==> src/rtl/pokey_keyscan.sv <==
// Keyboard scan/debounce controller: walks the 6-bit matrix address, latches one
// key at a time through a 4-state debounce machine, and tracks CTRL/SHIFT/BREAK.
module pokey_keyscan #(
  parameter logic [5:0] MOD_CTRL  = 6'h00,
  parameter logic [5:0] MOD_SHIFT = 6'h10,
  parameter logic [5:0] MOD_BREAK = 6'h30
) (
  input  logic       clk,
  input  logic       rst_n,
  input  logic       enp,
  input  logic       scan_en,
  input  logic       debounce_en,
  input  logic       kr1_n,
  input  logic       kr2_n,
  output logic [5:0] k,
  output logic [7:0] kbcode,
  output logic       key_down,
  output logic       shift_held,
  output logic       kbd_irq,
  output logic       break_irq
);

  typedef enum logic [1:0] {
    IDLE,
    DEBOUNCE,
    HELD,
    RELEASE
  } state_t;

  state_t     state_q, state_d;
  logic [5:0] k_q, k_d;
  logic [5:0] stored_q, stored_d;
  logic [7:0] kbcode_q, kbcode_d;
  logic       ctrl_q, ctrl_d;
  logic       shift_q, shift_d;
  logic       brk_q, brk_d;
  logic       kbd_irq_q, kbd_irq_d;
  logic       brk_irq_q, brk_irq_d;

  logic match;
  logic pressed;

  assign match   = (k_q == stored_q);
  assign pressed = ~kr1_n;

  always_ff @(posedge clk or negedge rst_n) begin
    if (!rst_n) begin
      state_q   <= IDLE;
      k_q       <= '0;
      stored_q  <= '0;
      kbcode_q  <= '0;
      ctrl_q    <= 1'b0;
      shift_q   <= 1'b0;
      brk_q     <= 1'b0;
      kbd_irq_q <= 1'b0;
      brk_irq_q <= 1'b0;
    end else begin
      state_q   <= state_d;
      k_q       <= k_d;
      stored_q  <= stored_d;
      kbcode_q  <= kbcode_d;
      ctrl_q    <= ctrl_d;
      shift_q   <= shift_d;
      brk_q     <= brk_d;
      kbd_irq_q <= kbd_irq_d;
      brk_irq_q <= brk_irq_d;
    end
  end

  always_comb begin
    state_d   = state_q;
    k_d       = k_q;
    stored_d  = stored_q;
    kbcode_d  = kbcode_q;
    ctrl_d    = ctrl_q;
    shift_d   = shift_q;
    brk_d     = brk_q;
    kbd_irq_d = 1'b0;
    brk_irq_d = 1'b0;

    if (!scan_en) begin
      k_d     = '0;
      state_d = IDLE;
    end else if (enp) begin
      k_d = k_q + 6'd1;

      if (k_q == MOD_CTRL)  ctrl_d  = ~kr2_n;
      if (k_q == MOD_SHIFT) shift_d = ~kr2_n;
      if (k_q == MOD_BREAK) begin
        brk_d     = ~kr2_n;
        brk_irq_d = ~brk_q & ~kr2_n;
      end

      // Accepted codes use the modifier flags as held before this tick's update.
      case (state_q)
        IDLE: begin
          if (pressed) begin
            stored_d = k_q;
            if (debounce_en) begin
              state_d = DEBOUNCE;
            end else begin
              kbcode_d  = {ctrl_q, shift_q, k_q};
              kbd_irq_d = 1'b1;
              state_d   = HELD;
            end
          end
        end
        DEBOUNCE: begin
          if (match) begin
            if (pressed) begin
              kbcode_d  = {ctrl_q, shift_q, stored_q};
              kbd_irq_d = 1'b1;
              state_d   = HELD;
            end else begin
              state_d = IDLE;
            end
          end
        end
        HELD: begin
          if (match && !pressed) state_d = debounce_en ? RELEASE : IDLE;
        end
        RELEASE: begin
          if (match) state_d = pressed ? HELD : IDLE;
        end
        default: state_d = IDLE;
      endcase
    end
  end

  assign k          = k_q;
  assign kbcode     = kbcode_q;
  assign key_down   = (state_q == HELD) || (state_q == RELEASE);
  assign shift_held = shift_q;
  assign kbd_irq    = kbd_irq_q;
  assign break_irq  = brk_irq_q;

endmodule

==> config.mk <==
export PLATFORM = asap7
export DESIGN_NAME = pokey_keyscan
export DESIGN_NICKNAME = d
export VERILOG_FILES = /design/src/rtl/pokey_keyscan.sv
export SDC_FILE = /design/constraint.sdc
export NUM_CORES = 1
export LEC_CHECK = 0
export BUFFER_PORTS_ARGS = -buffer_cell BUFx2_ASAP7_75t_R
export CAP_MARGIN = 5
export CORE_MARGIN = 0.75
export CORE_UTILIZATION = 50
export CORNER = BC
export CTS_CLUSTER_SIZE = 28
export DETAILED_ROUTE_END_ITERATION = 6
export PLACE_DENSITY_LB_ADDON = 0.08
export REMOVE_ABC_BUFFERS = 1
export SLEW_MARGIN = 5
export SYNTH_ARGS = -nofsm -noshare
export SYNTH_HDL_FRONTEND = slang
export SYNTH_SLANG_ARGS = --single-unit
==> constraint.sdc <==
# times in ps, capacitances in fF
create_clock -name clk -period 310 [get_ports clk]
set_clock_uncertainty 15 [all_clocks]
set_input_delay 46.5 -clock clk [delete_from_list [all_inputs] [get_ports clk]]
set_output_delay 46.5 -clock clk [all_outputs]
set_load 3 [all_outputs]
==> impl_metrics.ini, run 1 <==
[floorplan]
start_util_pct = 52.5
die_x_um = 8.27
core_area_um2 = 43.7
die_area_um2 = 68.5
die_h_um = 8.27
io_pins = 25
rows = 24

[placement]
dp_slack_ps = 98.1
place_area_um2 = 26.6
portBuffers = 24
dpl.hpwl_um = 304
place.gp.congestion = 0.490
dpl.cell_count = 249

[sta]
setup_violations = 0
fin_crit_ps = 221
finalSetupTns_ps = 0
max_slew_margin_pct = 73.2
finalWorstSetupSlack_ps = 89.4
slew_violations = 0
timing.fmax_mhz = 4530
tightest_slew_ps = 85.9
finalHoldViolCount = 0
period_share_pct = 71.2
rsz0062_at_grt = no

[setup_path]
crit_required_ps = 249
endpoint = key_down
path_class = flop to primary output
worstPathArrival_ps = 159
startpoint = state_q[1]
reg2reg_slack_ps = 91
rr_startpoint = k[4]
worstPathMaxFanout = 12
crit_path_start_kind = flop
rr_endpoint = state_q[1]
worstSetupEndpointType = primary output
reg2reg_depth = 5

[cts]
postCtsSetupRepairBufs = 0
clkTransAtPathRegs_ps = 32
cts_made_buffers = 3
cts_tree = done
clockRootBuffer = BUFx2
htree_levels = 1
cts_buffer_depth = 2
cts_sinks = 27
clk_latency_ps = 37

[logic_synthesis]
synth_cells = 158
synth-seq-area-share_pct = 44.6
ys_types = 30
avgSynthCellArea_um2 = 0.145
synth_area_um2 = 22.9
ys_ff_latch = 27
yosysWarnings = 1

[finish]
final_cells = 254
layout.nets = 214
postLayoutCellArea_um2 = 26.9
antennaDiodeCount = 0
area_delta_synth_final_pct = 17.3
drive_gt1_share_pct = 29.1

[grt]
grt_pass1_wl_um = 648
grt_pass1_vias = 1440
gr-total-overflow = 0
grt_max_degree = 28
track_usage_pct = 7.45

[power]
switching_share_pct = 37.8
ir_drop_mv = 3.42
comb_power_share_pct = 40.0
p_leak_nw = 11.8
post-layout-total-power_uw = 393
p_int_uw = 244
switchingPower_uw = 149
p_seq_share_pct = 45.9
p_per_area_mw_per_mm2 = 14600
power_frac_clock_pct = 14.1

[routing]
drtPass1Iterations = 2
wire_per_inst_um = 1.53
vias_per_cell = 6.02
via_count = 1530
drt-initial-drc-count = 24
wl_um = 388
drc_errors = 0
final_antenna_net_count = 0

[outcome]
run_status = completed

[hold_path]
min_path_type = input port to asynchronous set/reset pin

[run]
cap_violations = 0
metal layers:
metal | part of all wire [%] | vias to the layer above | routed length, um | global-route usage [%]
M6 | 0 | 0 | 0 | 0
M5 | 2.6 | 0 | 10 | 1.81
M7 | 0 | - | 0 | 0
M1 | - | 602 | - | -
M4 | 9.0 | 11 | 35 | 1.78
M2 | 38 | 830 | 146 | 16.1
M3 | 51 | 87 | 196 | 16.1
per-stage QoR:
stage	util, %	hold WS, ps
6_report	61.5	2.69
5_1_grt	61.5	2.40
4_1_cts	61.5	3.36
3_5_place_dp	60.7	23.2
3_3_place_gp	60.7	23.0
2_1_floorplan	-	14.6
area by class of cell:
| type | instances | area (um^2) |
|---|---|---|
| Tap cell | 48 | 1.40 |
| Clock buffer | 4 | 0.292 |
| Sequential cell | 27 | 10.2 |
| Timing Repair Buffer | 25 | 1.82 |
| Fill cell | 270 | 16.8 |
| Tie cell | 27 | 1.18 |
| Multi-Input combinational cell | 98 | 10.9 |
| Inverter | 25 | 1.12 |
layout by cell type, fill, tap and decap left out, types with 3 or more instances in the layout:
| master | count |
|---|---|
| BUFx2 | 29 |
| DFFASRHQNx1 | 27 |
| TIEHIx1 | 27 |
| INVx1 | 23 |
| AO21x1 | 12 |
| OA21x2 | 11 |
| NAND2x1 | 10 |
| OR3x1 | 10 |
| AND3x1 | 10 |
| OAI21x1 | 8 |
| AND2x2 | 6 |
| XNOR2x2 | 5 |
| AO221x1 | 3 |
| AOI21x1 | 3 |
state kept, by name, summed over array words and instances (netlist names):
register / flops
kbcode: 8
k: 6
shift_held: 1
break_irq: 1
stored_q: 6
state_q: 2
brk_q: 1
ctrl_q: 1
kbd_irq: 1
power groups by stage:
stage	sequential (mW)	clock [mW]	combinational [mW]
2_1_floorplan	0.180	0	0.124
3_3_place_gp	0.184	0	0.156
3_5_place_dp	0.185	0	0.157
4_1_cts	0.181	0.0564	0.158
5_1_grt	0.183	0.0600	0.165
6_report	0.180	0.0555	0.157
kinds of logic (layout without fill, tap and decap cells):
family / count (synthesis) / after routing / share of synthesized area, %
flip-flops: 27 / 27 / 44.6
other: 1 / 27 / 0.191
AO/OA/AOI/OAI: 45 / 45 / 23.8
AND/OR/NAND/NOR: 45 / 45 / 17.9
XOR/XNOR: 8 / 8 / 5.65
buffers and inverters: 32 / 54 / 7.88
worst max-delay path, stage by stage (launching register included):
cell and delay [ps]:
DFFASRHQNx1 75, INVx1 23, BUFx2 22
Yosys cell counts, drive strengths merged:
cell type	number	share of area (%)
AO221	3	1.9
AND3	10	3.8
AND4	2	0.89
OA211	1	0.51
XOR2	3	2.2
AOI21	3	1.5
OAI21	8	4.1
OR5	1	0.51
TIEHI	1	0.19
INV	25	4.9
DFFASRHQN	27	45
OA21	11	4.9
NOR2	3	1.4
AOI211	2	1.5
AND5	1	0.51
AOI221	2	1.8
OR4	2	0.89
NAND2	10	3.8
AND2	6	2.3
AO21	12	4.6
AO31	2	2.0
OA31	1	0.95
BUF	7	3.0
XNOR2	5	3.5
OR3	10	3.8
worst min path at each step:
stage / endpoint / slack [ps] / depth (start not counted) / start
finish: kbd_irq / 3 / 1 / rst_n
global route: kbcode[6] / 2 / 1 / rst_n
CTS: kbcode[6] / 3 / 1 / rst_n
detailed placement: kbcode[5] / 23 / 1 / kbcode[5]
global placement: kbcode[2] / 23 / 1 / kbcode[2]
floorplan: break_irq / 15 / 0 / rst_n
what timing repair did:
item                       4_1_cts  5_1_grt
hold buffers                     1        0
gates resized for setup          0        0
hold endpoints to repair         1        0
setup endpoints to repair        0        0
(Power assumes the default switching activity.)
==> inputs of run 2 (changes only) <==
==> constraint.sdc (replaced) <==
# times in ps, capacitances in fF
create_clock -name clk -period 182 [get_ports clk]
set_clock_uncertainty 15 [all_clocks]
set_input_delay 27.3 -clock clk [delete_from_list [all_inputs] [get_ports clk]]
set_output_delay 27.3 -clock clk [all_outputs]
set_load 3 [all_outputs]
==> run 2 against run 1 <==
  * The run now ends with setup timing unresolved
  * Sequential power increased by 62%
  * Clock power grew 70%
  * Combinational power up 130%
  * Register-to-register slack worse by 100 ps
  * Worst hold slack worse by 0.48 ps
  * Sequential cell count did not move
  * Via count rose by 16%
  * Core utilization up 10 points
  * Global-route usage up 1.3 points
  * Die area stayed put
  * Critical path type is now flop to flop
  * Largest cell class unchanged
==> impl_metrics.ini, run 2 (synthesis results as in run 1) <==
[sta]
finalWorstSetupSlack_ps = -13.4
max_slew_margin_pct = 73.0
tightest_slew_ps = 86.4
finalSetupTns_ps = -95.8
setup_violations = 13
finalHoldViolCount = 0
timing.fmax_mhz = 5120
slew_violations = 0
period_share_pct = 107
fin_crit_ps = 195
rsz0062_at_grt = yes
timing.hold.ws_ps = 2.21

[grt]
grt_pass1_wl_um = 755
track_usage_pct = 8.72
grt_pass1_vias = 1685
grt_max_degree = 28
gr-total-overflow = 0

[finish]
antennaDiodeCount = 0
area_delta_synth_final_pct = 36.3
postLayoutCellArea_um2 = 31.3
layout.nets = 260
largest_reg_flops = 8
drive_gt1_share_pct = 42.9
final_cell_mix = BUFx3 (41), BUFx2 (30), DFFASRHQNx1 (27), TIEHIx1 (27), INVx1 (22)
final_common_cell = BUFx3

[setup_path]
critPathMaxStageDelay_ps = 52
worstPathMaxFanout = 5
worstSetupEndpointType = flop
worstPathArrival_ps = 204
path_class = flop to flop
critPathTopFamily = compound AO/OA/AOI/OAI gates
crit_path_start_kind = flop
critical_path.cell_chain = XOR2x1 -> AO221x1 -> OA31x2 -> OR3x1 -> OAI21x1
crit_required_ps = 191
cp_slowest_cell = DFFASRHQNx1
crit_buf_inv = 0

[cts]
clkTransAtPathRegs_ps = 32
cts_buffer_depth = 2
cts_made_buffers = 3
cts_tree = done
clockRootBuffer = BUFx2
cts_sinks = 27
clk_latency_ps = 38
htree_levels = 1

[placement]
dp_slack_ps = -6.51
dpl.hpwl_um = 353
portBuffers = 24
place_area_um2 = 29.5
place.gp.congestion = 0.544

[power]
p_leak_nw = 16.5
post-layout-total-power_uw = 747
ir_drop_mv = 5.59
p_per_area_mw_per_mm2 = 23900

[floorplan]
rows = 24
core_area_um2 = 43.7
io_pins = 25
die_x_um = 8.27
die_h_um = 8.27
start_util_pct = 52.5
die_area_um2 = 68.5

[routing]
final_antenna_net_count = 0
wl_m3_um = 231
wl_um = 449
drc_errors = 0
vias_per_cell = 5.90
via_count = 1769
wire_per_inst_um = 1.50
drtPass1Iterations = 4
m4WireLength_um = 42
drt-initial-drc-count = 38
drt-m2-wl_um = 165

[outcome]
run_status = finished, violations left
violations = setup timing

[run]
cap_violations = 0

[hold_path]
min_path_type = input port to flop
## run 2: cell count changes in the layout (fill, tap and decap cells not counted), sizes merged
cell	previous run	this run
BUF	29	73
NOR2	3	4
OA31	1	2
## run 2: power by group
| group | internal, mW | switching [mW] | leakage, nW |
|---|---|---|---|
| sequential | 0.251 | 0.0406 | 3.02 |
| combinational | 0.191 | 0.171 | 13.3 |
| clock | 0.0296 | 0.0646 | 0.174 |
## run 2: stage by stage
step | instances | util, %
3_3_place_gp | 282 | 67.4
4_1_cts | 295 | 70.3
2_1_floorplan | 177 | -
3_5_place_dp | 282 | 67.4
5_1_grt | 300 | 71.5
6_report | 300 | 71.5
## run 2: layout make-up
cell class / count / area (um^2)
clock buffers: 4 / 0.292
fillers: 248 / 12.5
inverters: 25 / 1.14
multi-input cells: 100 / 11.3
flip-flops and latches: 27 / 10.2
well taps: 48 / 1.40
tie cells: 27 / 1.18
repair buffers: 69 / 5.77
## run 2: worst paths after layout
path | cells past startpoint | slack [ps] | endpoint | from
worst max-delay path | 5 | -13 | kbcode[1] | k[4]
worst min-delay path | 3 | 2 | state_q[0] | debounce_en
worst max register to register | 5 | -13 | kbcode[1] | k[4]
worst min register to register | 1 | 24 | kbcode[4] | kbcode[4]
max in group asynchronous | 3 | 124 | stored_q[1] | rst_n
min in group asynchronous | 3 | 6 | kbcode[7] | rst_n
## run 2: timing repair
item                       4_1_cts  5_1_grt
setup endpoints to repair       15       18
cloned                           2        0
pin swaps                        5        2
resized for setup                3        7
hold buffers                     4        2
setup buffers                    3        3
hold endpoints to repair        30        6
## run 2: metal layers
layer | part of all wire [%] | up-vias | GRT usage (%)
M6 | 0 | 0 | 0
M7 | 0 | - | 0
M1 | - | 698 | -
M3 | 51 | 101 | 18.2
M2 | 37 | 959 | 19.5
M4 | 9.4 | 11 | 2.28
M5 | 2.0 | 0 | 2.20
## run 2: worst min-delay path: cells and delay by family
kind            cells  cell delay (ps)
compound gates      1               14
buf+inv             1               12
simple gates        1               16
==> inputs of run 3 (changes only) <==
--- a/config.mk
+++ b/config.mk
@@ -10,10 +10,12 @@
 export CORE_MARGIN = 0.75
 export CORE_UTILIZATION = 50
 export CORNER = BC
+export CTS_BUF_LIST = BUFx4_ASAP7_75t_R BUFx8_ASAP7_75t_R BUFx16f_ASAP7_75t_R
 export CTS_CLUSTER_SIZE = 28
 export DETAILED_ROUTE_END_ITERATION = 6
 export PLACE_DENSITY_LB_ADDON = 0.08
 export REMOVE_ABC_BUFFERS = 1
+export SKIP_LAST_GASP = 1
 export SLEW_MARGIN = 5
 export SYNTH_ARGS = -nofsm -noshare
 export SYNTH_HDL_FRONTEND = slang
==> run 3 against run 2 <==
  * The run still ends with setup timing unresolved
  * Non-clock buffer count grew 2
  * Register-to-register slack better by 3 ps
  * First-iteration DRC count is 53% lower
  * Cell count increased by 0.67%
  * Clock-buffer cell count is the same
  * Power grew 3.2%
  * Sequential cell count unchanged
  * Maximum frequency increased by 1.4%
  * Via count grew 0.23%
  * Critical path type unchanged
==> impl_metrics.ini, run 3 (synthesis results as in run 1) <==
[outcome]
run_status = finished, violations left
violations = setup timing

[sta]
slew_violations = 0
rsz0062_at_grt = yes
timing.fmax_mhz = 5190
finalHoldViolCount = 0
setup_violations = 12
tightest_slew_ps = 88.4
max_slew_margin_pct = 72.4
period_share_pct = 106
finalWorstSetupSlack_ps = -10.7
fin_crit_ps = 193

[finish]
final_cells = 302
fin_util_pct = 72.1
antennaDiodeCount = 0
largest_reg_flops = 8
final_cell_mix = BUFx3 (42), DFFASRHQNx1 (27), TIEHIx1 (27), BUFx2 (27), INVx1 (22)
area_delta_synth_final_pct = 37.5
fill_cells = 247
postLayoutCellArea_um2 = 31.6
drive_gt1_share_pct = 43.3
final_common_cell = BUFx3
layout.nets = 262

[setup_path]
reg2reg_depth = 5
worstPathArrival_ps = 205
worstPathMaxFanout = 5
reg2reg_slack_ps = -11
path_class = flop to flop
worstSetupEndpointType = flop
crit_required_ps = 195
rr_endpoint = kbcode[1]
crit_path_start_kind = flop
rr_startpoint = k[4]

[grt]
use_m3_pct = 18.3
grt_use_m4_pct = 2.28
busiest_layer = M2
track_usage_pct = 8.76
gr-total-overflow = 0
grt_use_m2_pct = 19.6
grt_pass1_vias = 1680
grt_pass1_wl_um = 758
grt_max_degree = 28

[power]
p_per_area_mw_per_mm2 = 24400
switchingPower_uw = 276
comb_power_share_pct = 46.9
power_frac_clock_pct = 15.3
p_seq_share_pct = 37.8
switching_share_pct = 35.8
ir_drop_mv = 6.57
p_int_uw = 495
p_leak_nw = 16.9

[routing]
final_antenna_net_count = 0
drtPass1Iterations = 3
wire_per_inst_um = 1.49
wl_um = 449
via_count = 1773
drt-initial-drc-count = 18
vias_per_cell = 5.87
drc_errors = 0

[cts]
cts_made_buffers = 3
cts_tree = done
clk_latency_ps = 41
clkTransAtPathRegs_ps = 21
cts_sinks = 27
htree_levels = 1
cts_buffer_depth = 2
clockRootBuffer = BUFx4

[floorplan]
rows = 24
core_area_um2 = 43.7
io_pins = 25
start_util_pct = 52.5
die_x_um = 8.27
die_h_um = 8.27
die_area_um2 = 68.5

[placement]
dpl.cell_count = 282
portBuffers = 24
dpl.hpwl_um = 353
dp_slack_ps = -6.51
place_area_um2 = 29.5
place.gp.congestion = 0.544

[hold_path]
min_path_type = input port to asynchronous set/reset pin

[run]
cap_violations = 0
run 3: changes by cell type in the layout (fill, tap and decap cells not counted), sizes merged:
cell,delta
BUF,+2
run 3: worst max path at each step:
stage	startpoint	endpoint	slack [ps]
after global routing	stored_q[4]	kbcode[1]	-13
final	k[4]	kbcode[1]	-11
after CTS	stored_q[4]	kbcode[1]	-9
after floorplan	k[4]	state_q[1]	-21
after global placement	k[3]	kbcode[1]	-4
after detailed placement	k[3]	kbcode[5]	-7
run 3: area by class of cell:
cell class                 count  area (um^2)  area share, %
multi-input combinational    100         11.3           35.7
sequential                    27         10.2           32.4
timing repair buffer          71         5.93           18.8
tap                           48         1.40           4.44
tie                           27         1.18           3.74
inverter                      25         1.14           3.60
clock buffer                   4        0.408           1.29
run 3: layer usage:
layer | part of all wire (%) | wire length [um] | vias up
M7 | 0 | 0 | -
M6 | 0 | 0 | 0
M5 | 2.4 | 11 | 0
M4 | 9.4 | 42 | 14
M3 | 51 | 229 | 96
M2 | 37 | 165 | 961
M1 | - | - | 702
run 3: worst max-delay path, stage by stage, from the launching register on:
cell and delay [ps]:
DFFASRHQNx1 49, XOR2x1 24, AO221x1 31, OA31x2 27, OR3x1 25, OAI21x1 6
run 3: what timing repair did:
| item | 4_1_cts | 5_1_grt |
|---|---|---|
| hold buffers | 7 | 0 |
| hold endpoints to repair | 34 | 0 |
| resized for setup | 3 | 7 |
| endpoints found under the setup margin | 15 | 18 |
| setup buffers | 3 | 4 |
| pin swaps | 5 | 4 |
| gates cloned | 2 | 0 |
run 3: power groups by stage:
stage	Sequential [mW]	Combinational, mW	Clock (mW)
finish	0.292	0.362	0.118
global route	0.295	0.377	0.126
CTS	0.293	0.357	0.119
detailed placement	0.299	0.337	0
global placement	0.298	0.334	0
floorplan	0.306	0.212	0
run 3: through the flow:
step	total power, mW	hold WS (ps)	setup TNS, ps
after floorplan	0.517	-4.60	-251
after global placement	0.632	21.2	-30.2
after detailed placement	0.637	21.4	-51.4
after CTS	0.768	6.57	-54.1
after global routing	0.799	7.39	-112
final	0.771	5.06	-70.3
